## src/rtl/alu_ctrl_pkg.sv

```systemverilog
// Shared encodings for the EX-stage ALU control / multiply-divide block.
// Holds the ALU codes, funct codes, ALUOp classes, result-mux selects and MDU FSM states.
package alu_ctrl_pkg;

  localparam int DATA_W_DEF    = 32;
  localparam int FUNC_W_DEF    = 6;
  localparam int ALUOP_W_DEF   = 2;
  localparam int ALUCTRL_W_DEF = 4;

  localparam logic [1:0] ALUOP_ADD   = 2'b00;
  localparam logic [1:0] ALUOP_SUB   = 2'b01;
  localparam logic [1:0] ALUOP_RTYPE = 2'b10;
  localparam logic [1:0] ALUOP_NONE  = 2'b11;

  localparam logic [3:0] ALU_AND  = 4'b0000;
  localparam logic [3:0] ALU_OR   = 4'b0001;
  localparam logic [3:0] ALU_ADD  = 4'b0010;
  localparam logic [3:0] ALU_XOR  = 4'b0011;
  localparam logic [3:0] ALU_SUB  = 4'b0110;
  localparam logic [3:0] ALU_SLT  = 4'b0111;
  localparam logic [3:0] ALU_F14  = 4'b1000;
  localparam logic [3:0] ALU_NOR  = 4'b1100;
  localparam logic [3:0] ALU_NONE = 4'b1111;

  localparam logic [5:0] FN_ADD   = 6'b100000;
  localparam logic [5:0] FN_SUB   = 6'b100010;
  localparam logic [5:0] FN_AND   = 6'b100100;
  localparam logic [5:0] FN_OR    = 6'b100101;
  localparam logic [5:0] FN_XOR   = 6'b100110;
  localparam logic [5:0] FN_NOR   = 6'b100111;
  localparam logic [5:0] FN_SLT   = 6'b101010;
  localparam logic [5:0] FN_F14   = 6'b010100;
  localparam logic [5:0] FN_MFHI  = 6'b010000;
  localparam logic [5:0] FN_MTHI  = 6'b010001;
  localparam logic [5:0] FN_MFLO  = 6'b010010;
  localparam logic [5:0] FN_MTLO  = 6'b010011;
  localparam logic [5:0] FN_MULT  = 6'b011000;
  localparam logic [5:0] FN_MULTU = 6'b011001;
  localparam logic [5:0] FN_DIV   = 6'b011010;
  localparam logic [5:0] FN_DIVU  = 6'b011011;

  typedef enum logic [1:0] {
    SEL_ALU = 2'b00,
    SEL_HI  = 2'b01,
    SEL_LO  = 2'b10
  } result_sel_e;

  typedef enum logic [1:0] {
    ST_IDLE = 2'b00,
    ST_RUN  = 2'b01,
    ST_DONE = 2'b10
  } mdu_state_e;

  // MULT/MULTU/DIV/DIVU share the 0110xx pattern; bit1 = divide, bit0 = unsigned.
  function automatic logic is_mdu_func(input logic [5:0] f);
    return f[5:2] == 4'b0110;
  endfunction

endpackage

```

## src/rtl/mdu_iter_core.sv

```systemverilog
// Iterative multiply (shift-add) / restoring-divide datapath with HI/LO registers.
// Sequenced by load/step/finish strobes from alu_mdu_ctrl; works on magnitudes, fixes signs on finish.
module mdu_iter_core
  import alu_ctrl_pkg::*;
#(
  parameter int DATA_W = 32
) (
  input  logic              clk_i,
  input  logic              rst_n_i,
  input  logic              load_i,
  input  logic              step_i,
  input  logic              finish_i,
  input  logic              is_div_i,
  input  logic              is_signed_i,
  input  logic [DATA_W-1:0] rs_i,
  input  logic [DATA_W-1:0] rt_i,
  input  logic              wr_hi_i,
  input  logic              wr_lo_i,
  input  logic [DATA_W-1:0] wdata_i,
  output logic [DATA_W-1:0] hi_o,
  output logic [DATA_W-1:0] lo_o
);

  logic              div_q, neg_q, rneg_q;
  logic [DATA_W-1:0] mcand_q, acc_q, wrk_q, hi_q, lo_q;

  logic              rs_neg, rt_neg;
  logic [DATA_W-1:0] rs_mag, rt_mag;
  logic [DATA_W:0]   add_sum, shifted;
  logic              ge;
  logic [DATA_W-1:0] acc_step, wrk_step, quot_fix, rem_fix;
  logic [2*DATA_W-1:0] prod, prod_fix;

  assign rs_neg = is_signed_i & rs_i[DATA_W-1];
  assign rt_neg = is_signed_i & rt_i[DATA_W-1];
  assign rs_mag = rs_neg ? -rs_i : rs_i;
  assign rt_mag = rt_neg ? -rt_i : rt_i;

  // Multiply: {acc,wrk} shifts right, multiplier bits leave wrk LSB.
  // Divide: dividend bits leave wrk MSB into the remainder, quotient bits enter wrk LSB.
  assign add_sum = {1'b0, acc_q} + (wrk_q[0] ? {1'b0, mcand_q} : '0);
  assign shifted = {acc_q, wrk_q[DATA_W-1]};
  assign ge      = shifted >= {1'b0, mcand_q};

  always_comb begin
    acc_step = add_sum[DATA_W:1];
    wrk_step = {add_sum[0], wrk_q[DATA_W-1:1]};
    if (div_q) begin
      acc_step = ge ? DATA_W'(shifted - {1'b0, mcand_q}) : shifted[DATA_W-1:0];
      wrk_step = {wrk_q[DATA_W-2:0], ge};
    end
  end

  assign prod     = {acc_step, wrk_step};
  assign prod_fix = neg_q ? -prod : prod;
  assign quot_fix = neg_q ? -wrk_step : wrk_step;
  assign rem_fix  = rneg_q ? -acc_step : acc_step;

  always_ff @(posedge clk_i or negedge rst_n_i) begin
    if (!rst_n_i) begin
      div_q   <= 1'b0;
      neg_q   <= 1'b0;
      rneg_q  <= 1'b0;
      mcand_q <= '0;
      acc_q   <= '0;
      wrk_q   <= '0;
      hi_q    <= '0;
      lo_q    <= '0;
    end else begin
      if (load_i) begin
        div_q   <= is_div_i;
        neg_q   <= rs_neg ^ rt_neg;
        rneg_q  <= rs_neg;
        mcand_q <= rt_mag;
        acc_q   <= '0;
        wrk_q   <= rs_mag;
      end else if (step_i) begin
        acc_q <= acc_step;
        wrk_q <= wrk_step;
      end
      if (finish_i) begin
        hi_q <= div_q ? rem_fix : prod_fix[2*DATA_W-1:DATA_W];
        lo_q <= div_q ? quot_fix : prod_fix[DATA_W-1:0];
      end else begin
        if (wr_hi_i) hi_q <= wdata_i;
        if (wr_lo_i) lo_q <= wdata_i;
      end
    end
  end

  assign hi_o = hi_q;
  assign lo_o = lo_q;

endmodule

```

## src/rtl/alu_mdu_ctrl.sv

```systemverilog
// EX-stage ALU control decode plus iterative MULT/DIV unit with HI/LO and pipeline stall.
// Optional MTHI/MTLO support is enabled by defining MDU_MTHILO_EN.
module alu_mdu_ctrl
  import alu_ctrl_pkg::*;
#(
  parameter int DATA_W    = DATA_W_DEF,
  parameter int FUNC_W    = FUNC_W_DEF,
  parameter int ALUOP_W   = ALUOP_W_DEF,
  parameter int ALUCTRL_W = ALUCTRL_W_DEF
) (
  input  logic                 clk_i,
  input  logic                 rst_n_i,
  input  logic                 valid_i,
  input  logic [ALUOP_W-1:0]   ALUOp_i,
  input  logic [FUNC_W-1:0]    func_i,
  input  logic [DATA_W-1:0]    rs_data_i,
  input  logic [DATA_W-1:0]    rt_data_i,
  input  logic                 flush_i,
  output logic [ALUCTRL_W-1:0] ALU_control_o,
  output logic [1:0]           result_sel_o,
  output logic                 stall_o,
  output logic                 done_o,
  output logic                 div_by_zero_o,
  output logic [DATA_W-1:0]    hi_o,
  output logic [DATA_W-1:0]    lo_o
);

  localparam int CNT_W = (DATA_W > 1) ? $clog2(DATA_W) : 1;

  logic [5:0]  fn;
  logic [1:0]  op;
  logic [3:0]  alu_code;
  result_sel_e sel;
  mdu_state_e  state_q, state_d;
  logic [CNT_W-1:0] cnt_q, cnt_d;
  logic        dz_q, dz_d;
  logic        rtype, start, is_div, load, step, finish, wr_hi, wr_lo;

  assign fn     = 6'(func_i);
  assign op     = 2'(ALUOp_i);
  assign rtype  = op == ALUOP_RTYPE;
  assign is_div = fn[1];
  assign start  = valid_i & ~flush_i & rtype & is_mdu_func(fn) & (state_q == ST_IDLE);

  always_comb begin
    alu_code = ALU_NONE;
    sel      = SEL_ALU;
    case (op)
      ALUOP_ADD: alu_code = ALU_ADD;
      ALUOP_SUB: alu_code = ALU_SUB;
      ALUOP_RTYPE: begin
        case (fn)
          FN_ADD:  alu_code = ALU_ADD;
          FN_SUB:  alu_code = ALU_SUB;
          FN_AND:  alu_code = ALU_AND;
          FN_OR:   alu_code = ALU_OR;
          FN_XOR:  alu_code = ALU_XOR;
          FN_NOR:  alu_code = ALU_NOR;
          FN_SLT:  alu_code = ALU_SLT;
          FN_F14:  alu_code = ALU_F14;
          FN_MFHI: if (valid_i) sel = SEL_HI;
          FN_MFLO: if (valid_i) sel = SEL_LO;
          default: alu_code = ALU_NONE;
        endcase
      end
      default: alu_code = ALU_NONE;
    endcase
  end

  assign ALU_control_o = ALUCTRL_W'(alu_code);
  assign result_sel_o  = sel;

  always_comb begin
    state_d = state_q;
    cnt_d   = cnt_q;
    dz_d    = dz_q;
    load    = 1'b0;
    step    = 1'b0;
    finish  = 1'b0;
    case (state_q)
      ST_IDLE: begin
        if (start) begin
          load = 1'b1;
          // A zero divisor retires immediately, leaving HI/LO untouched.
          if (is_div && rt_data_i == '0) begin
            dz_d    = 1'b1;
            state_d = ST_DONE;
          end else begin
            dz_d    = 1'b0;
            cnt_d   = CNT_W'(DATA_W - 1);
            state_d = ST_RUN;
          end
        end
      end
      ST_RUN: begin
        if (flush_i) begin
          state_d = ST_IDLE;
        end else begin
          step = 1'b1;
          if (cnt_q == '0) begin
            finish  = 1'b1;
            state_d = ST_DONE;
          end else begin
            cnt_d = cnt_q - 1'b1;
          end
        end
      end
      ST_DONE: begin
        dz_d    = 1'b0;
        state_d = ST_IDLE;
      end
      default: state_d = ST_IDLE;
    endcase
  end

  always_ff @(posedge clk_i or negedge rst_n_i) begin
    if (!rst_n_i) begin
      state_q <= ST_IDLE;
      cnt_q   <= '0;
      dz_q    <= 1'b0;
    end else begin
      state_q <= state_d;
      cnt_q   <= cnt_d;
      dz_q    <= dz_d;
    end
  end

`ifdef MDU_MTHILO_EN
  assign wr_hi = valid_i & ~flush_i & rtype & (fn == FN_MTHI) & (state_q == ST_IDLE);
  assign wr_lo = valid_i & ~flush_i & rtype & (fn == FN_MTLO) & (state_q == ST_IDLE);
`else
  assign wr_hi = 1'b0;
  assign wr_lo = 1'b0;
`endif

  mdu_iter_core #(
    .DATA_W(DATA_W)
  ) u_core (
    .clk_i      (clk_i),
    .rst_n_i    (rst_n_i),
    .load_i     (load),
    .step_i     (step),
    .finish_i   (finish),
    .is_div_i   (is_div),
    .is_signed_i(~fn[0]),
    .rs_i       (rs_data_i),
    .rt_i       (rt_data_i),
    .wr_hi_i    (wr_hi),
    .wr_lo_i    (wr_lo),
    .wdata_i    (rs_data_i),
    .hi_o       (hi_o),
    .lo_o       (lo_o)
  );

  assign stall_o       = (start | (state_q == ST_RUN)) & ~flush_i & rst_n_i;
  assign done_o        = state_q == ST_DONE;
  assign div_by_zero_o = (state_q == ST_DONE) & dz_q;

endmodule

```

## config.mk

```make
export PLATFORM = ihp-sg13g2
export DESIGN_NAME = alu_mdu_ctrl
export DESIGN_NICKNAME = d
export VERILOG_FILES = /design/src/rtl/alu_ctrl_pkg.sv /design/src/rtl/mdu_iter_core.sv /design/src/rtl/alu_mdu_ctrl.sv
export SDC_FILE = /design/constraint.sdc
export NUM_CORES = 1
export LEC_CHECK = 0
export ABC_AREA = 1
export BUFFER_PORTS_ARGS = -buffer_cell sg13g2_buf_4
export CORE_ASPECT_RATIO = 1.1
export CORE_MARGIN = 22
export CORE_UTILIZATION = 45
export CTS_BUF_LIST = sg13g2_buf_16
export CTS_CLUSTER_SIZE = 8
export DETAILED_ROUTE_END_ITERATION = 16
export SYNTH_ARGS = -nofsm -noshare
export SYNTH_HDL_FRONTEND = slang
export SYNTH_SLANG_ARGS = --single-unit
```

## constraint.sdc

```tcl
create_clock -name clk_i -period 4.32 [get_ports clk_i]
set_input_delay 0.216 -clock clk_i [delete_from_list [all_inputs] [get_ports clk_i]]
set_output_delay 0.216 -clock clk_i [all_outputs]
set_load 0.01 [all_outputs]
```

==> results.md, run 1 <==
* Site Rows at 67
* Starting Density at a little under half
* Antenna cell count at 0
* Drt total wl at 64500 um
* Worst-case reg-to-reg path depth at 47
* CP peak stage delay at 190 ps
* Clock Root Buffer: buf_16
* Via count at 15100
* Post-DRT Antenna Nets at 0
* Clock sink count at 171
* HP Start: rt_data_i[31]
* Initial antenna violation count at 0
* Worst-path fanout max at 7
* Critical Path Source Type: register
* Metal2 wire length at 34400 um
* Fin crit period at ~4100 ps
* Hold violation count in the final report at 0
* Synthesis warning total at 1
* Worst r2r dst: u_core.hi_o[19]
* Die height at 299 um
* Max clock buf depth at 3
* Most frequent cell after synthesis: nand2_1
* Boundary Pins at around 150
* Grt ovf at 0
* Max-slew headroom at around 81%
* # port buffers at about 150
* Power Density at around 230 nW/um2
* Well Taps at 0
* Area occupied by multi-input gates at 14800 um2
* Violation count after the first detailed-route iteration at 981
* Setup Viol. Count Final at 0
* Post-place setup slack at 103 ps
* Placed cell areas at between 20000 and 30000 um2
* Area leader, netlist: dfrbpq_1
* Core area at 58700 um2
* Max-fanout violation count at 1
* Clock slew at reported path FFs at 20 ps
* Routed WL per cell at 26.4 um
* Slew of the pin with the lowest slew margin at 489 ps
* R2R setup slack at 220 ps
* Syn Inst Count at 2166
* TritonCTS Buffers at 49
* Cell area after synthesis at 26600 um2
* Sequential area share after synthesis at 31.5%
* Final Core Density at 52.1%
* Final setup margin at approximately 220 ps
* H-tree depth at 5
* Prevailing post-synth register cell: dfrbpq_1
* CP endpoint kind: register
* R2R Path Start: u_core.mcand_q[1]
* Metal4 wire length at roughly 4200 um
* Register area at between 8000 and 9000 um2
* Max IR drop VDD at 5.29 mV
* Pins Over Slew Limit at 0
* Hold depth at 3
* Die W at 276 um
* HP Class: input pin to register
* Hold-critical path endpoint: u_core.mcand_q[31]
* Final cell count without fillers at 2446
* Most used cell, CP: nand2_2
* Area Overhead vs Synth at 14.9%
* HPWL Detailed at 52900 um
* Critical Path Slowest Stage Cell: dfrbpq_1
* Crit Path Category: register to register
* DRC viols at 0
* First-pass GRT wire length at 99000 um
* Flops & latches, synth at 171
* Max Cap Viol at 0
* Fraction of layout cells with a size suffix above 1 at 16.4%
* Vias in the first global route at 14500
* F_max at about 0.24 GHz
* Nets at about 2500
* # hold bufs at CTS at 0
* RSZ-0062 raised after global routing: true
* Syn_nets at about 2200
* Arr. time, crit path at 4280 ps
* CTS tree: built
* Synthesized area per cell at 12.3 um2
* Largest net degree at the start of global routing at 17
* Number of distinct library cells after synthesis at 37
* Worst hold slack at 130 ps
* DR vias/cell at 6.17
* DR WL Metal3 at 25900 um
* All-layer global routing usage at 10.2%
* Post-synth top cells: nand2_1, nor2_1, inv_1
* Routability congestion estimate at 0.531
* DP Cell Count at 2351
* Status: finished with violations
* DIE AREA at 82600 um2
* Leakage at 1930 nW
* Failing checks: fanout limit
* Fin crit share at 95.0%
* Number of fill cells at 3503
* Area contributors post-synth: dfrbpq_1, nand2_1, nor2_1, a21oi_1, nand3_1
* Drt pass-1 iters at 5
* Worst skew pair latency at 300 ps
* Final instance area at 30600 um2
* WP data required at 4500 ps
* Area fraction of the dominant cell type after synthesis at 31.5%
* Worst Skew at 14.9 ps
## layout by cell type (no fill, tap or decap), types with 5 or more instances in the layout
master	count
nand3b_1	44
nand2b_1	45
xor2_1	23
inv_2	29
nor3_1	50
nor2_1	253
buf_1	193
nand2_1	359
a21oi_2	7
o21ai_1	155
nor3_2	6
nand2_2	89
nor2b_1	55
a22oi_1	22
inv_1	211
a21oi_1	188
nor2_2	36
buf_2	13
xnor2_1	84
dfrbpq_1	168
buf_4	150
inv_4	5
a21o_1	7
nand4_1	10
nand3_1	159
buf_16	49
nor4_1	7
nor2b_2	9
## per-stage QoR
| stage | setup TNS [ps] | power [mW] |
|---|---|---|
| after floorplan | 0 | 4.28 |
| after global placement | 0 | 4.76 |
| after detailed placement | 0 | 4.78 |
| after CTS | 0 | 7.09 |
| after global routing | -572 | 7.53 |
| final | 0 | 7.18 |
## where the power goes
group,internal (mW),switching (mW),total (mW)
combinational,0.906,1.47,2.38
sequential,2.37,0.131,2.50
clock,1.65,0.645,2.30
total,4.93,2.25,7.18
## critical path: cells and delay by family, from the launching register on
family / cells / cell delay, ps
AOI/OAI and AO/OA: 2 / 300
and+or+nand+nor: 43 / 3380
DFF: 1 / 190
buffers and inverters: 2 / 160
## how the worst max path moves through the flow
stage	from	slack, ps	cells after the start	endpoint
6_report	u_core.mcand_q[1]	220	47	u_core.hi_o[19]
5_1_grt	u_core.mcand_q[1]	-70	47	u_core.hi_o[19]
4_1_cts	u_core.wrk_q[31]	130	46	u_core.hi_o[19]
3_5_place_dp	u_core.wrk_q[31]	100	46	u_core.hi_o[19]
3_3_place_gp	u_core.wrk_q[0]	230	36	u_core.hi_o[28]
2_1_floorplan	u_core.wrk_q[31]	760	48	u_core.hi_o[31]
## flip-flops by register name, summed over array words and instances (netlist names)
register and flops:
u_core.wrk_q 32, state_q 2, u_core.hi_o 32, u_core.div_q 1, u_core.rneg_q 1, u_core.neg_q 1
u_core.mcand_q 32, u_core.lo_o 32, u_core.acc_q 32, cnt_q 5, dz_q 1
## repair_timing
action / in CTS / in global routing
gates resized for setup: 0 / 23
setup endpoints to repair: 0 / 32
setup buffers: 0 / 35
## layer usage
| layer | part of all wire, % | vias up | GRT usage, % |
|---|---|---|---|
| Metal5 | 0.047 | - | 0 |
| Metal4 | 6.5 | 4 | 0.624 |
| Metal3 | 40 | 528 | 14.8 |
| Metal2 | 53 | 6925 | 26.9 |
| Metal1 | - | 7632 | - |
## final cells by class
| cell class | instances | share of cell area [%] |
|---|---|---|
| sequential | 171 | 27.4 |
| clock inverter | 11 | 0.196 |
| clock buffer | 49 | 7.26 |
| timing repair buffer | 358 | 12.2 |
| inverter | 234 | 4.42 |
| multi-input combinational | 1623 | 48.5 |
## kinds of logic (layout without fill, tap and decap cells)
logic type / Yosys count / in the layout / share of synthesized area [%]
simple gates: 1134 / 1134 / 36.3
compound gates: 380 / 380 / 13.3
buf+inv: 372 / 652 / 13.0
flops: 171 / 171 / 31.5
xor+xnor: 107 / 107 / 5.83
mux: 2 / 2 / 0.136
Power figures use the tool's default switching activity.
==> inputs of run 2 (changes only) <==
Settings changed: CTS_BUF_LIST sg13g2_buf_16 to not set.
==> results.md, run 2 (synthesis gave the netlist of run 1 again) <==
* Status: finished with violations
* Failing checks: fanout limit
* All-layer global routing usage at 10.1% (-0.076 points)
* Core area at 58700 um2 (unchanged)
* Boundary Pins at 149 (unchanged)
* Via count at 15200 (+0.46%)
* Initial antenna violation count at 0 (unchanged)
* Grt ovf at 0 (unchanged)
* Post-DRT Antenna Nets at 0 (unchanged)
* Area occupied by multi-input gates at 14900 um2 (about the same)
* TritonCTS Buffers at 49 (unchanged)
* Internal Power at 4.41 mW (-11%)
* Fraction of layout cells with a size suffix above 1 at 16.5% (+0.063 points)
* Post-place setup slack at 103 ps (unchanged)
* Metal4 wire length at 4550 um (+8.4%)
* Die height at 299 um (unchanged)
* Max Cap Viol at 0 (unchanged)
* Routability congestion estimate at 0.531 (unchanged)
* WP data required at 4580 ps (+80 ps)
* Leakage at 1940 nW (+0.58%)
* Drt total wl at 64600 um (+0.20%)
* Power Density at 219 nW/um2 (-6.8%)
* Hold violation count in the final report at 0 (unchanged)
* R2R setup slack at 220 ps (about the same)
* Final setup margin at 216 ps (+0.514 ps)
* Max IR drop VDD at 5.49 mV (+3.8%)
* # port buffers at 148 (unchanged)
* Area Overhead vs Synth at 13.1%
* Crit Path Category: register to register
* Starting Density at 45.4% (unchanged)
* Gate power share at 36.8% (+3.7 points)
* Critical Path Source Type: register
* Clock slew at reported path FFs at 30 ps (about the same)
* Antenna cell count at 0 (unchanged)
* Critical Path Slowest Stage Cell: dfrbpq_2
* Clock Power Share at 25.3% (-6.7 points)
* Fin crit share at 95.0% (about the same)
* DR WL Metal3 at 25900 um (about the same)
* Worst-path fanout max at 7 (unchanged)
* Arr. time, crit path at 4360 ps (+80 ps)
* Drt pass-1 iters at 5 (unchanged)
* CP endpoint kind: register
* Max-slew headroom at 81.4% (+0.87 points)
* Worst-case reg-to-reg path depth at 47 (unchanged)
* Worst r2r dst: u_core.hi_o[15]
* Final instance area at 30100 um2 (-1.6%)
* P_sw at 2.17 mW (-3.3%)
* Largest net degree at the start of global routing at 17 (unchanged)
* DIE AREA at 82600 um2 (unchanged)
* First-pass GRT wire length at 98400 um (-0.62%)
* Hold depth at 3 (unchanged)
* HP Start: rt_data_i[31]
* DR vias/cell at 6.13 (-0.63%)
* Vias in the first global route at 14500 (-0.23%)
* Placed cell areas at 28000 um2 (unchanged)
* Commonest cells after routing, fill and taps aside: nand2_1, nor2_1, buf_1, inv_1, a21oi_1
* HPWL Detailed at 52900 um (unchanged)
* R2R Path Start: u_core.mcand_q[0]
* Worst Path Buf+Inv at 3 (+1)
* Sequential power share at 37.9% (+3.0 points)
* Register area at 8390 um2 (about the same)
* Pins Over Slew Limit at 0 (unchanged)
* Well Taps at 0 (unchanged)
* Worst Skew at 13.9 ps (-0.987 ps)
* Site Rows at 67 (unchanged)
* Metal2 wire length at 34200 um (-0.52%)
* HP Class: input pin to register
* CP peak stage delay at 200 ps (about the same)
* Slew of the pin with the lowest slew margin at 467 ps (-21.9 ps)
* Max clock buf depth at 3 (unchanged)
* CTS tree: built
* Commonest non-fill, non-tap cell in the layout: nand2_1
* Setup Viol. Count Final at 0 (unchanged)
* Clock Root Buffer: buf_8
* Number of fill cells at 3553 (+1.4%)
* Die W at 276 um (unchanged)
* Hold-critical path endpoint: u_core.mcand_q[31]
* Clock sink count at 171 (unchanged)
* F_max at 0.244 GHz (about the same)
* Family with the most delay on the worst path: simple AND/OR/NAND/NOR gates
* DRC viols at 0 (unchanged)
* Routed WL per cell at 26.1 um (-0.89%)
* Most used cell, CP: nand2_2
* Worst skew pair latency at 380 ps (+80 ps)
* Fin crit period at 4100 ps (-0.514 ps)
* Violation count after the first detailed-route iteration at 1032 (+5.2%)
* H-tree depth at 5 (unchanged)
* Max-fanout violation count at 1 (unchanged)
* Nets at 2540 (+1.1%)
* Switching Fraction at 33.0% (+1.7 points)
run 2: changes by cell type in the layout (fill, tap and decap cells not counted):
cell / previous run / this run
inv_1: 211 / 210
buf_1: 193 / 220
nand2_1: 359 / 358
dfrbpq_2: 3 / 6
nor2_2: 36 / 37
buf_2: 13 / 12
nand2_2: 89 / 90
dfrbpq_1: 168 / 165
nor2_1: 253 / 252
buf_8: 2 / 36
buf_16: 49 / 16
inv_2: 29 / 30
run 2: what timing repair did:
item,4_1_cts,5_1_grt
gates resized for setup,0,29
hold buffers,0,0
setup buffers,0,62
setup endpoints to repair,0,32
run 2: worst max-delay path by stage:
stage / startpoint / to / depth (start not counted)
final: u_core.mcand_q[0] / u_core.hi_o[15] / 47
after detailed placement: u_core.wrk_q[31] / u_core.hi_o[19] / 46
after global placement: u_core.wrk_q[0] / u_core.hi_o[28] / 36
after floorplan: u_core.wrk_q[31] / u_core.hi_o[31] / 48
after global routing: u_core.mcand_q[0] / u_core.hi_o[12] / 45
after CTS: u_core.wrk_q[31] / u_core.hi_o[19] / 46
run 2: layer usage:
metal / vias to the layer above / share of wire, % / GRT usage [%]
Metal1: 7680 / - / -
Metal2: 6905 / 53 / 26.5
Metal3: 572 / 40 / 14.7
Metal4: 2 / 7.0 / 0.740
Metal5: - / 0.0046 / 0
run 2: worst min-delay path, stage by stage:
cell and delay, ps:
buf_4 60, nand3_1 50, o21ai_1 50
run 2: metrics by stage:
stage	util, %	hold WS (ps)	setup TNS [ps]	std cells	power [mW]
floorplan	-	266	0	2166	4.28
global placement	47.6	280	0	2351	4.76
detailed placement	47.6	287	0	2351	4.78
CTS	50.3	8.86	0	2411	6.45
global route	51.3	8.69	-1440	2473	6.93
finish	51.3	39.3	0	2473	6.58
run 2: area by class of cell:
cell class | count | share of cell area [%]
inverters | 234 | 4.50
clock buffers | 49 | 4.99
flip-flops and latches | 171 | 27.9
multi-input cells | 1623 | 49.3
repair buffers | 385 | 13.1
clock inverters | 11 | 0.199
run 2: power groups by stage:
stage | logic [mW] | registers (mW) | clock network [mW]
4_1_cts | 2.28 | 2.50 | 1.67
3_5_place_dp | 2.27 | 2.51 | 0
5_1_grt | 2.67 | 2.52 | 1.74
2_1_floorplan | 1.84 | 2.44 | 0
3_3_place_gp | 2.25 | 2.51 | 0
6_report | 2.42 | 2.50 | 1.67
